==> src/rtl/encode_mod_rm.sv <==
// encode_mod_rm: serialises one addressing descriptor into ModR/M, optional SIB and displacement bytes.
module encode_mod_rm #(
  parameter bit FORCE_DISP32 = 1'b0
) (
  input  logic        clock,
  input  logic        reset,
  input  logic        in_valid,
  output logic        in_ready,
  input  logic        in_addr_32,
  input  logic        in_is_reg,
  input  logic [2:0]  in_reg,
  input  logic        in_base_valid,
  input  logic [2:0]  in_base,
  input  logic        in_index_valid,
  input  logic [2:0]  in_index,
  input  logic [1:0]  in_scale,
  input  logic [31:0] in_disp,
  output logic        out_valid,
  input  logic        out_ready,
  output logic [7:0]  out_byte,
  output logic        out_last,
  output logic        out_error
);
  typedef enum logic [2:0] {IDLE, MODRM, SIB, DISP, ERR} state_t;
  state_t state_q, state_d;
  logic [7:0] modrm_q, modrm_d, sib_q, sib_d;
  logic [31:0] disp_q, disp_d;
  logic has_sib_q, has_sib_d, has_disp_q, has_disp_d;
  logic [1:0] dlast_q, dlast_d, cnt_q, cnt_d;
  logic zero, d8ok, use_sib, bp_sp, abs_mem, illegal;
  logic [1:0] rule_mod, e_mod;
  logic [2:0] e_rm, rm16;
  always_comb begin
    zero = in_addr_32 ? in_disp == 32'd0 : in_disp[15:0] == 16'd0;
    d8ok = in_addr_32 ? (&in_disp[31:7] || ~|in_disp[31:7]) : (&in_disp[15:7] || ~|in_disp[15:7]);
    use_sib = in_addr_32 && (in_index_valid || (in_base_valid && in_base == 3'b100));
    // EBP/BP base with mod00 would mean "no base", so a zero disp still needs an explicit disp8
    bp_sp = in_base_valid && in_base == 3'b101 && (in_addr_32 || !in_index_valid);
    abs_mem = !in_base_valid && (in_addr_32 || !in_index_valid);
    rule_mod = zero ? {1'b0, bp_sp} : (d8ok && !FORCE_DISP32) ? 2'b01 : 2'b10;
    e_mod = in_is_reg ? 2'b11 : abs_mem ? 2'b00 : rule_mod;
    rm16 = abs_mem ? 3'b110 :
           (in_base_valid && in_index_valid) ? {1'b0, in_base == 3'b101, in_index[0]} :
           in_index_valid ? {2'b10, in_index[0]} : {2'b11, in_base != 3'b101};
    e_rm = in_is_reg ? in_base : !in_addr_32 ? rm16 : use_sib ? 3'b100 : abs_mem ? 3'b101 : in_base;
    illegal = !in_is_reg && (in_addr_32 ? (in_index_valid && in_index == 3'b100) :
              (in_scale != 2'b00 || (in_base_valid && in_base != 3'b011 && in_base != 3'b101) ||
               (in_index_valid && in_index[2:1] != 2'b11)));
  end
  always_comb begin
    state_d = state_q;
    modrm_d = modrm_q;
    sib_d = sib_q;
    disp_d = disp_q;
    has_sib_d = has_sib_q;
    has_disp_d = has_disp_q;
    dlast_d = dlast_q;
    cnt_d = cnt_q;
    case (state_q)
      IDLE: if (in_valid) begin
        state_d = illegal ? ERR : MODRM;
        modrm_d = {e_mod, in_reg, e_rm};
        sib_d = {in_scale, in_index_valid ? in_index : 3'b100, in_base_valid ? in_base : 3'b101};
        disp_d = in_disp;
        has_sib_d = use_sib && !in_is_reg;
        has_disp_d = !in_is_reg && (abs_mem || rule_mod != 2'b00);
        dlast_d = e_mod == 2'b01 ? 2'd0 : in_addr_32 ? 2'd3 : 2'd1;
        cnt_d = 2'd0;
      end
      MODRM: if (out_ready) state_d = has_sib_q ? SIB : has_disp_q ? DISP : IDLE;
      SIB: if (out_ready) state_d = has_disp_q ? DISP : IDLE;
      DISP: if (out_ready) begin
        state_d = cnt_q == dlast_q ? IDLE : DISP;
        cnt_d = cnt_q + 2'd1;
      end
      default: state_d = IDLE;
    endcase
  end
  always_ff @(posedge clock) begin
    if (reset) begin
      state_q <= IDLE;
      modrm_q <= '0;
      sib_q <= '0;
      disp_q <= '0;
      has_sib_q <= 1'b0;
      has_disp_q <= 1'b0;
      dlast_q <= '0;
      cnt_q <= '0;
    end else begin
      state_q <= state_d;
      modrm_q <= modrm_d;
      sib_q <= sib_d;
      disp_q <= disp_d;
      has_sib_q <= has_sib_d;
      has_disp_q <= has_disp_d;
      dlast_q <= dlast_d;
      cnt_q <= cnt_d;
    end
  end
  assign in_ready = state_q == IDLE;
  assign out_error = state_q == ERR;
  assign out_valid = state_q == MODRM || state_q == SIB || state_q == DISP;
  assign out_byte = state_q == MODRM ? modrm_q : state_q == SIB ? sib_q :
                    state_q == DISP ? disp_q[8*cnt_q +: 8] : 8'h00;
  assign out_last = state_q == MODRM ? !has_sib_q && !has_disp_q :
                    state_q == SIB ? !has_disp_q : state_q == DISP && cnt_q == dlast_q;
endmodule

==> config.mk <==
export PLATFORM = asap7
export DESIGN_NAME = encode_mod_rm
export DESIGN_NICKNAME = d
export VERILOG_FILES = /design/src/rtl/encode_mod_rm.sv
export SDC_FILE = /design/constraint.sdc
export NUM_CORES = 1
export LEC_CHECK = 0
export CORE_MARGIN = 1
export CORE_UTILIZATION = 29
export CORNER = TC
export DETAILED_ROUTE_END_ITERATION = 16
export DONT_BUFFER_PORTS = 1
export SLEW_MARGIN = 20
export SYNTH_ARGS = -nofsm -noshare
export SYNTH_HDL_FRONTEND = slang
export SYNTH_SLANG_ARGS = --single-unit
==> constraint.sdc <==
# times in ps, capacitances in fF
create_clock -name clock -period 300 [get_ports clock]
set_clock_uncertainty 20 [all_clocks]
set_input_delay 30 -clock clock [delete_from_list [all_inputs] [get_ports clock]]
set_output_delay 30 -clock clock [all_outputs]
set_load 1 [all_outputs]
After elaboration in Yosys (flattened, before gate mapping). Cells that the tools add are included.

Add/sub/neg operators: 1. Multipliers: 0. Divide/modulo/power cells: 0. Magnitude comparators: 0. Equality and inequality tests: 16. Shift-type cells: 1. Muxes and demuxes: 35. Bitwise logic cells: 0. Reduce and logical (&&, ||, !) cells: 44.

Operator list (number): two-way mux 3 bit (14); logical NOT 32 bit (1); variable part select 32 x 6 -> 8 bit (1); AND reduction 25 bit (1); OR reduction 25 bit (1); two-way mux 8 bit (3); two-way mux 2 bit (11); logical NOT 16 bit (1); logical AND 1 bit (15); equality test 3 bit (second input constant) (4); one-hot mux 3 bit (4 select lines) (1); != test 2 bit (second input constant) (5); logical OR 1 bit (9); AND reduction 9 bit (1); OR reduction 9 bit (1); logical NOT 1 bit (7); equality test 3 x 2 -> 1 bit (second input constant) (2); nonzero test 2 bit (3); two-way mux 1 bit (5); one-hot mux 2 bit (2 select lines) (1); AND reduction 4 bit (1); equality test 3 x 1 -> 1 bit (second input constant) (1); logical NOT 3 bit (1); != test 3 x 2 -> 1 bit (second input constant) (1); other kinds (6) (6).

Register bits after elaboration: 57. Bits in latches: 0. Memory bits (writable): 0. Memory bits (read-only): 0. Input port bits: 51. Output and inout port bits: 12. Word-level logic and storage cells: 105. Memories kept: 0.

Longest topological paths before layout. Gate-level depths: netlist (run 1).

Depth after elaboration: 10. Mapped depth: 7. Depth with buffers taken out: 6.

Least setup slack after synthesis (run 1). OpenSTA, ideal clock, no wires.

Path type: in2reg. Start: input in_disp[31]. End: register dlast_q[0]. Library setup time: 6.8 ps. Arrival: 253.8 ps. Required time: 273.2 ps. Setup slack: 19.5 ps. Stages: 6. Path buffers: 0. Cells stage by stage: OR4x1 -> OR5x1 -> OR3x1 -> OA211x2 -> OR4x1 -> OA211x2.

Cells in the longest elaborated chain, start to end: 10. Elaborated cells between the ends (all ways): 13. Classes of those cells: 1 x eq/ne; 7 x mux; 5 x reduce/logical.

RTL lines: start, declared (RTL line 17) `input logic [31:0] in_disp,`; OR reduction 25 bit (RTL line 35) `d8ok = in_addr_32 ? (&in_disp[31:7] || ~|in_disp[31:7]) : (&in_disp[15:7] || ~|in_disp[15:7]);`; logical NOT 1 bit (RTL line 35); logical OR 1 bit (RTL line 35); two-way mux 1 bit (RTL line 35); two-way mux 2 bit (RTL line 40) `rule_mod = zero ? {1'b0, bp_sp} : (d8ok && !FORCE_DISP32) ? 2'b01 : 2'b10;`; two-way mux 2 bit (*) (RTL line 40); two-way mux 2 bit (*) (2 in a row) (RTL line 41) `e_mod = in_is_reg ? 2'b11 : abs_mem ? 2'b00 : rule_mod;`; equality test 2 x 1 -> 1 bit (*) (RTL line 67) `dlast_d = e_mod == 2'b01 ? 2'd0 : in_addr_32 ? 2'd3 : 2'd1;`; two-way mux 2 bit (*) (RTL line 67); end signal, assigned (RTL line 96) `dlast_q <= dlast_d;`; end, declared (RTL line 29) `logic [1:0] dlast_q, dlast_d, cnt_q, cnt_d;`.

Every way passes the cells marked *; elsewhere a longest branch is shown, timed or not. A chain may end at the register's enable or synchronous reset.

Worst setup path in the final report (run 1).
Start: register cnt_q[0]. End: output out_byte[2].

Cells in the longest elaborated chain, start to end: 4.

RTL lines: start, declared (RTL line 29); start signal, assigned (RTL line 97) `cnt_q <= cnt_d;`; variable part select 32 x 6 -> 8 bit (RTL line 104) `state_q == DISP ? disp_q[8*cnt_q +: 8] : 8'h00;`; two-way mux 8 bit (RTL line 104); two-way mux 8 bit (2 in a row) (RTL line 103) `assign out_byte = state_q == MODRM ? modrm_q : state_q == SIB ? sib_q :`; end, declared (RTL line 20) `output logic [7:0] out_byte,`.

Every way passes these cells.

==> flow_metrics.tcl, run 1 <==
set metrics [dict create \
    status "complete, but fails checks" \
    violations "setup timing" \
    grt_use_m4_pct 2.69 \
    sw_frac_of_total_pct 32.4 \
    power.density_nw_per_um2 15000 \
    fin_crit_ps 332 \
    tritoncts.num_buffers 9 \
    nets_in_the_synthesized_netlist 427 \
    power.switching_mw 0.293 \
    timing.critical_path.to_type "output pin" \
    ioPinCount 63 \
    synthesis.yosys.warnings 1 \
    die_h_um 14.6 \
    synth_largest_type_area_fraction_pct 36.2 \
    drive_gt1_share_pct 56.2 \
    finalHoldViolCount 0 \
    cts_tree "built" \
    detailedRoute.firstIterationViolations 121 \
    post-route-drc-count 0 \
    fraction_of_the_cycle_the_final_worst_path_needs_pct 111 \
    final_nets 570 \
    power.share.clock_pct 17.5 \
    finalMaxSlewViolations 0 \
    globalRoute.busiestLayer "M2" \
    final_critical_path_setup_slack_ps -32.3 \
    placementRows 46 \
    globalplace.congestion 0.567 \
    postRouteAntennaNets 0 \
    data_arrival_time_of_the_critical_path_ps 282 \
    crit_required_ps 250 \
    power_report.internal_total_mw 0.612 \
    yosysUniqueCellTypes 25 \
    clock_latency_ps 61 \
    grt_util_m3_pct 13.3 \
    rsz0062_at_grt "yes" \
    die-area_sq_um 212 \
    m2_demand_to_capacity_share_in_global_routing_pct 15.3 \
    wl_m2_um 508 \
    grt_pass1_wl_mm 1.83 \
    grt_start_max_net_pins 28 \
    normalized_max_slew_margin_pct 60.5 \
    dr_total_vias 4082 \
    initial_utilization_pct 29.5 \
    m3_wirelength_um 582 \
    placement.io_buffers 0 \
    design.core.area_sq_um 156 \
    power.leakage_nw 53.3 \
    placed_cells_incl_taps 460 \
    drtPass1Iterations 3 \
    min-delay-path-class "input pin to flip-flop" \
    worst_setup_hold_path_clk_slew_ps 19 \
    detail_route.wirelength_mm 1.25 \
    synth_seq_area_share_pct 36.2 \
    post_layout_nonfiller_instances 613 \
    area.growth.synth_to_final_pct 31.5 \
    fp.dieW_um 14.6 \
    timing.critical_path.from_type "flip-flop" \
    sequentialPowerShare_pct 38.8 \
    m4RoutedLength_um 98 \
    ranking_of_synthesized_cells_by_area "DFFHQNx1 (36%), OA211x2 (15%), NAND2x1 (9.3%)" \
    clock-sinks 57 \
    critical_path_maximum_fanout 24 \
    setup.worst_path.class "flip-flop to output pin" \
    clockRootBuffer "BUFx4" \
    worst_ir_drop_vdd_uv 3020 \
    wl_per_cell_um 2.04 \
    max_capacitance_violation_total 0 \
    post_dp_cell_area_sq_um 48.2 \
    fin_total_pwr_mw 0.905 \
    synthCells 376 \
    antenna-diode-count 0 \
    drt-vias-per-instance 6.66 \
    synth_area_leader_cell "DFFHQNx1" \
    ctsLongestPathBuffers 2 \
    timing_worst_slew_pin_value_ps 126 \
    post_synth.cell_area_avg_sq_um 0.122 \
    final_area_sq_um 60.3 \
    synth-seq-cells 57 \
    synth.cell_area_sq_um 45.9 \
    grt_util_all_layers_pct 6.97 \
    dp.final_hpwl_um 842 \
    htreeDepth 3 \
    combPwrFrac_pct 43.7 \
    grt-ovfl-total 0 \
    setup_viol 9 \
    fmax_mhz 3010 \
    filler_cells_inserted 803 \
    post-place-ws_ps 10.1 \
    via_count_of_the_first_global_routing_pass 3670 \
]
## critical path, stage by stage, from the launching register on
cell and delay [ps]:
DFFHQNx1 60, BUFx6f 32, NAND2x1 12, OA211x2 36
INVx1 9, OA21x2 22, OA222x2 37, INVx2 9
## stage by stage
| step | TNS, ps | utilization [%] | hold WS, ps |
|---|---|---|---|
| 5_1_grt | -360 | 38.7 | 0.337 |
| 3_5_place_dp | 0 | 31.0 | 5.82 |
| 4_1_cts | -258 | 36.8 | -4.75 |
| 6_report | -254 | 38.7 | 3.59 |
| 2_1_floorplan | 0 | - | 4.71 |
| 3_3_place_gp | 0 | 31.0 | 5.74 |
## cells by family (layout without fill, tap and decap cells)
family | after synthesis | count (layout) | synth area share [%]
xor+xnor | 3 | 3 | 1.05
flops | 57 | 57 | 36.2
simple gates | 122 | 122 | 24.5
buf+inv | 77 | 222 | 8.87
compound gates | 117 | 117 | 29.4
## path summary, 6_finish.rpt
path / slack [ps] / end / start / cells past startpoint
worst max-delay path: -32 / out_byte[2] / cnt_q[0]$_SDFFE_PP0P_ / 7
worst max register to register: 8 / sib_q[4]$_SDFFE_PP0P_ / state_q[0]$_SDFFE_PP0P_ / 7
worst min-delay path: 4 / modrm_q[0]$_SDFFE_PP0P_ / in_base[0] / 4
worst min register to register: 55 / dlast_q[1]$_SDFFE_PP0P_ / dlast_q[1]$_SDFFE_PP0P_ / 2
## final cells by class
cell class / count / area [sq um] / area share (%)
inverters: 53 / 2.52 / 4.18
flip-flops and latches: 57 / 16.6 / 27.6
clock buffers: 13 / 1.39 / 2.30
repair buffers: 156 / 11.8 / 19.6
well taps: 92 / 2.68 / 4.45
multi-input cells: 242 / 25.2 / 41.8
## power by group through the flow
stage	clock network (mW)	registers [mW]	logic [mW]
floorplan	0	0.358	0.286
global placement	0	0.360	0.323
detailed placement	0	0.360	0.324
CTS	0.159	0.352	0.383
global route	0.168	0.354	0.416
finish	0.158	0.351	0.396
## synthesized netlist by cell type
| master | instances |
|---|---|
| AO21x1 | 22 |
| OR3x1 | 12 |
| OA222x2 | 8 |
| AO32x1 | 4 |
| BUFx2 | 24 |
| DFFHQNx1 | 57 |
| XNOR2x2 | 3 |
| AND3x1 | 10 |
| AND4x1 | 5 |
| OR5x1 | 2 |
| INVx1 | 53 |
| OA211x2 | 59 |
| NAND3x1 | 1 |
| OR4x1 | 9 |
| OR2x2 | 8 |
| AOI21x1 | 2 |
| NOR3x1 | 2 |
| AND5x1 | 2 |
| AO22x1 | 1 |
| AOI221x1 | 2 |
| AO221x1 | 2 |
| NAND2x1 | 49 |
| AND2x2 | 15 |
| NOR2x1 | 7 |
| OA21x2 | 17 |
## flip-flops by register name (all words and copies together), names as in the netlist
| signal | count |
|---|---|
| modrm_q | 8 |
| cnt_q | 2 |
| disp_q | 32 |
| state_q | 3 |
| has_disp_q | 1 |
| has_sib_q | 1 |
| dlast_q | 2 |
| sib_q | 8 |
## cell usage in the layout, fill, tap and decap left out, types with 7 or more instances in the layout
master    count
INVx1        40
OR4x1         9
BUFx4         9
OR2x2         8
OR3x1        12
OA222x2       8
BUFx3        17
INVx2        12
NAND2x1      49
DFFHQNx1     56
OA21x2       17
NOR2x1        7
BUFx2       138
AND3x1       10
AO21x1       22
AND2x2       14
OA211x2      59
## per-layer routing
metal	vias up	share of wire, %
M2	2173	41
M6	0	0
M4	52	7.8
M5	0	4.6
M7	-	0
M1	1619	-
M3	238	47
## what timing repair did
action / CTS / global route
setup buffers: 0 / 5
endpoints found under the setup margin: 9 / 9
hold buffers: 101 / 34
gates resized for setup: 12 / 7
pin swaps: 0 / 3
endpoints found under the hold margin: 56 / 35
(Power assumes the default switching activity.)
==> run 2, diff against run 1 <==
--- a/config.mk
+++ b/config.mk
@@ -5,11 +5,14 @@
 export SDC_FILE = /design/constraint.sdc
 export NUM_CORES = 1
 export LEC_CHECK = 0
+export CELL_PAD_IN_SITES_DETAIL_PLACEMENT = 1
+export CELL_PAD_IN_SITES_GLOBAL_PLACEMENT = 1
 export CORE_MARGIN = 1
 export CORE_UTILIZATION = 29
 export CORNER = TC
 export DETAILED_ROUTE_END_ITERATION = 16
 export DONT_BUFFER_PORTS = 1
+export PLACE_DENSITY_LB_ADDON = 0.1
 export SLEW_MARGIN = 20
 export SYNTH_ARGS = -nofsm -noshare
 export SYNTH_HDL_FRONTEND = slang
==> flow_metrics.tcl, run 2 (synthesis results as in run 1) <==
set metrics [dict create \
    status "complete, but fails checks" \
    violations "setup timing" \
    die-area_sq_um 212 \
    drive_gt1_share_pct 56.5 \
    wl_m2_um 571 \
    timing.critical_path.to_type "output pin" \
    reg.largest.list "disp_q: 32 flops, modrm_q: 8 flops, sib_q: 8 flops" \
    placement.io_buffers 0 \
    htreeDepth 3 \
    ioPinCount 63 \
    placementRows 46 \
    ctsLongestPathBuffers 2 \
    timing.critical_path.from_type "flip-flop" \
    antenna-diode-count 0 \
    grt_pass1_wl_mm 1.99 \
    dr_total_vias 4031 \
    power.density_nw_per_um2 15400 \
    placed_cells_incl_taps 460 \
    dp.final_hpwl_um 910 \
    post-place-ws_ps 10.9 \
    layout_common_cells "BUFx2 (140), OA211x2 (59), DFFHQNx1 (57)" \
    data_arrival_time_of_the_critical_path_ps 286 \
    m3_wirelength_um 641 \
    post-route-drc-count 0 \
    crit_required_ps 250 \
    whs_ps 3.55 \
    fin_crit_ps 336 \
    rsz0062_at_grt "yes" \
    tritoncts.num_buffers 9 \
    fmax_mhz 2970 \
    fp.dieW_um 14.6 \
    postRouteAntennaNets 0 \
    most_common_cell_after_layout_fill_and_taps_aside "BUFx2" \
    critical_path_maximum_fanout 12 \
    final_nets 571 \
    fraction_of_the_cycle_the_final_worst_path_needs_pct 112 \
    normalized_max_slew_margin_pct 76.8 \
    clockRootBuffer "BUFx4" \
    max_capacitance_violation_total 0 \
    worst_ir_drop_vdd_uv 2910 \
    worst_setup_hold_path_clk_slew_ps 20 \
    globalplace.congestion 0.527 \
    timing_worst_slew_pin_value_ps 74.3 \
    detailedRoute.firstIterationViolations 69 \
    clock-sinks 57 \
    min-delay-path-class "input pin to flip-flop" \
    largest_register_ff_count 32 \
    detail_route.wirelength_mm 1.36 \
    post_layout_nonfiller_instances 616 \
    finalMaxSlewViolations 0 \
    clock_latency_ps 62 \
    power.leakage_nw 53.6 \
    wl_per_cell_um 2.20 \
    grt_util_all_layers_pct 7.65 \
    setup_viol 9 \
    via_count_of_the_first_global_routing_pass 3843 \
    finalHoldViolCount 0 \
    grt_start_max_net_pins 29 \
    drtPass1Iterations 2 \
    design.core.area_sq_um 156 \
    cts_tree "built" \
    grt-ovfl-total 0 \
    initial_utilization_pct 29.5 \
    max_flop_register "disp_q" \
    setup.worst_path.class "flip-flop to output pin" \
    final_critical_path_setup_slack_ps -36.3 \
    area.growth.synth_to_final_pct 32.4 \
    m4RoutedLength_um 88 \
    die_h_um 14.6 \
    drt-vias-per-instance 6.54 \
]
run 2: worst paths after layout:
check | slack, ps | from | cells after the start | endpoint
worst max-delay path | -36 | cnt_q[0]$_SDFFE_PP0P_ | 6 | out_byte[1]
worst min-delay path | 4 | in_index[0] | 4 | sib_q[3]$_SDFFE_PP0P_
worst max register to register | 12 | state_q[2]$_SDFFE_PP0P_ | 6 | disp_q[19]$_SDFFE_PP0P_
worst min register to register | 52 | modrm_q[2]$_SDFFE_PP0P_ | 2 | modrm_q[2]$_SDFFE_PP0P_
run 2: metal layers:
layer  GRT usage (%)  vias up  part of all wire, %
M2              17.4     2196                   42
M6                 0        0                    0
M7                 0        -                    0
M1                 -     1623                    -
M4              2.64       46                  6.5
M3              14.9      166                   47
M5              2.47        0                  3.9
run 2: what timing repair did:
| action | in CTS | in global routing |
|---|---|---|
| resized for setup | 11 | 6 |
| setup buffers | 2 | 0 |
| hold endpoints to repair | 56 | 37 |
| cloned | 1 | 1 |
| pin swaps | 0 | 4 |
| hold buffers | 101 | 36 |
| setup endpoints to repair | 9 | 21 |
run 2: report_power, final:
| part | switching [mW] | total [mW] | leakage (nW) | internal (mW) |
|---|---|---|---|---|
| logic | 0.182 | 0.403 | 38.7 | 0.221 |
| clock network | 0.0841 | 0.182 | 2.11 | 0.0981 |
| registers | 0.0361 | 0.352 | 12.8 | 0.316 |
run 2: worst max-delay path, cell delays in order, from the launching register on:
cell and delay, ps:
DFFHQNx1 64, BUFx2 41, AND2x2 28, AO21x1 23, OA21x2 25, OA222x2 34, INVx2 9
run 2: through the flow:
step                setup TNS [ps]  power (mW)  util [%]  cell area [sq um]
finish                        -279       0.937      39.0               60.7
detailed placement               0       0.693      31.1               48.4
CTS                           -301       0.930      37.2               57.9
global route                  -396       0.976      39.0               60.7
global placement                 0       0.692      31.1               48.4
floorplan                        0       0.644         -               45.9
run 2: layout make-up:
cell class	count	area (sq um)
Fill cell	994	94.9
Multi-Input combinational cell	242	25.3
Sequential cell	57	16.6
Timing Repair Buffer	157	11.9
Tap cell	92	2.68
Inverter	53	2.51
Clock buffer	14	1.63
Clock inverter	1	0.0729
==> run 3, diff against run 2 <==
--- a/config.mk
+++ b/config.mk
@@ -5,13 +5,14 @@
 export SDC_FILE = /design/constraint.sdc
 export NUM_CORES = 1
 export LEC_CHECK = 0
+export BUFFER_PORTS_ARGS = -buffer_cell BUFx4_ASAP7_75t_R
 export CELL_PAD_IN_SITES_DETAIL_PLACEMENT = 1
 export CELL_PAD_IN_SITES_GLOBAL_PLACEMENT = 1
 export CORE_MARGIN = 1
 export CORE_UTILIZATION = 29
 export CORNER = TC
 export DETAILED_ROUTE_END_ITERATION = 16
-export DONT_BUFFER_PORTS = 1
+export GPL_TIMING_DRIVEN = 0
 export PLACE_DENSITY_LB_ADDON = 0.1
 export SLEW_MARGIN = 20
 export SYNTH_ARGS = -nofsm -noshare
==> flow_metrics.tcl, run 3 (synthesis results as in run 1) <==
set metrics [dict create \
    crit_required_ps 250 \
    violations "setup timing" \
    die_h_um 14.6 \
    drive_gt1_share_pct 55.4 \
    design.core.area_sq_um 156 \
    power.leakage_nw 58.5 \
    final_nets 564 \
    via_count_of_the_first_global_routing_pass 3946 \
    finalHoldViolCount 0 \
    timing_worst_slew_pin_value_ps 77.5 \
    max_flop_register "disp_q" \
    dp.final_hpwl_mm 1.00 \
    r2r_slack_ps 9 \
    sequentialPowerShare_pct 35.1 \
    area.growth.synth_to_final_pct 37.4 \
    ioPinCount 63 \
    placementRows 46 \
    post_dp_cell_area_sq_um 54.7 \
    multi_input_area_sq_um 25.3 \
    grt_start_max_net_pins 11 \
    power.share.clock_pct 23.9 \
    tritoncts.num_buffers 9 \
    globalplace.congestion 0.536 \
    cts_tree "built" \
    data_arrival_time_of_the_critical_path_ps 310 \
    slowest_stage "DFFHQNx1" \
    sw_frac_of_total_pct 31.4 \
    min-delay-path-class "input pin to flip-flop" \
    power_report.internal_total_mw 0.690 \
    setup_viol 9 \
    placement.io_buffers 60 \
    initial_utilization_pct 29.5 \
    seq_area_sq_um 16.6 \
    worst_ir_drop_vdd_uv 3260 \
    rsz0062_at_grt "yes" \
    setup_total_negative_slack_ps -486 \
    finalCoreUtilization_pct 40.5 \
    htreeDepth 3 \
    reg.largest.list "disp_q: 32 flops, modrm_q: 8 flops, sib_q: 8 flops" \
    ctsLongestPathBuffers 2 \
    detailedRoute.firstIterationViolations 103 \
    post_layout_nonfiller_instances 610 \
    power.density_nw_per_um2 16000 \
    final_critical_path_setup_slack_ps -59.8 \
    layout_common_cells "BUFx2 (75), BUFx4 (62), OA211x2 (59)" \
    fmax_mhz 2780 \
    critical_path_maximum_fanout 5 \
    status "complete, but fails checks" \
    max_capacitance_violation_total 0 \
    combPwrFrac_pct 41.0 \
    die-area_sq_um 212 \
    final_area_sq_um 63.0 \
    wl_m2_um 584 \
    grt-ovfl-total 0 \
    fp.dieW_um 14.6 \
    filler_cells_inserted 1001 \
    fraction_of_the_cycle_the_final_worst_path_needs_pct 120 \
    timing.critical_path.to_type "output pin" \
    m4RoutedLength_um 87 \
    detail_route.wirelength_mm 1.37 \
    most_common_cell_after_layout_fill_and_taps_aside "BUFx2" \
    largest_register_ff_count 32 \
    postRouteAntennaNets 0 \
    worst_setup_hold_path_clk_slew_ps 20 \
    drt-vias-per-instance 6.63 \
    grt_util_all_layers_pct 7.97 \
    whs_ps 2.01 \
    crit_path_max_cell_delay_ps 65 \
    cp_common_cell "BUFx6f" \
    normalized_max_slew_margin_pct 75.8 \
    finalMaxSlewViolations 0 \
    dr_total_vias 4043 \
    clockRootBuffer "BUFx4" \
    timing.critical_path.from_type "flip-flop" \
    drtPass1Iterations 4 \
    wl_per_cell_um 2.24 \
    worstPathCellList "BUFx6f, BUFx6f, NAND2x1, OA211x2, INVx2, OA21x2, OA222x2, INVx2, BUFx6f" \
    antenna-diode-count 0 \
    placed_cells_incl_taps 528 \
    grt_pass1_wl_mm 2.05 \
    post-route-drc-count 0 \
    fin_crit_ps 360 \
    clock_latency_ps 63 \
    setup.worst_path.class "flip-flop to output pin" \
    power.switching_mw 0.316 \
    clock-sinks 57 \
    m3_wirelength_um 648 \
]
run 3: power by group through the flow:
| stage | Clock [mW] | Combinational, mW | Sequential (mW) |
|---|---|---|---|
| final | 0.240 | 0.413 | 0.353 |
| after global routing | 0.252 | 0.436 | 0.357 |
| after CTS | 0.243 | 0.405 | 0.354 |
| after detailed placement | 0 | 0.378 | 0.364 |
| after global placement | 0 | 0.377 | 0.364 |
| after floorplan | 0 | 0.286 | 0.358 |
run 3: final timing paths:
check | from | end | cells after the start
worst min register to register | modrm_q[2]$_SDFFE_PP0P_ | modrm_q[2]$_SDFFE_PP0P_ | 2
worst max-delay path | cnt_q[0]$_SDFFE_PP0P_ | out_byte[4] | 9
worst min-delay path | reset | state_q[1]$_SDFFE_PP0P_ | 4
worst max register to register | state_q[1]$_SDFFE_PP0P_ | cnt_q[1]$_SDFFE_PP0P_ | 8
run 3: layout make-up:
class,count,area share [%]
repair buffers,126,18.1
multi-input cells,242,40.1
plain buffers,24,3.47
clock inverters,1,0.116
inverters,53,3.89
well taps,92,4.26
flip-flops and latches,57,26.4
clock buffers,15,3.63
run 3: worst max-delay path, delay by kind of cell (launching register included):
family,cells,cell delay (ps)
and+or+nand+nor,1,7
DFF,1,65
buffers and inverters,5,78
AOI/OAI and AO/OA,3,95
run 3: timing repair:
action,CTS,global route
setup buffers,3,1
gates cloned,1,0
endpoints found under the setup margin,41,38
resized for setup,28,17
hold buffers,41,20
hold endpoints to repair,39,20
pin swaps,3,7
run 3: metrics by stage:
| stage | setup WS [ps] | power (mW) |
|---|---|---|
| after CTS | -63.5 | 1.00 |
| after global routing | -69.8 | 1.04 |
| after detailed placement | -20.2 | 0.742 |
| after floorplan | 19.5 | 0.644 |
| final | -59.8 | 1.01 |
| after global placement | -18.2 | 0.741 |
run 3: routing by layer:
metal  vias to the layer above  global-route usage (%)  share of wire [%]
M1                        1610                       -                  -
M2                        2198                    18.1                 43
M5                           0                    3.02                3.3
M4                          48                    2.11                6.4
M6                           0                       0                  0
M3                         187                    15.6                 47
M7                           -                       0                  0
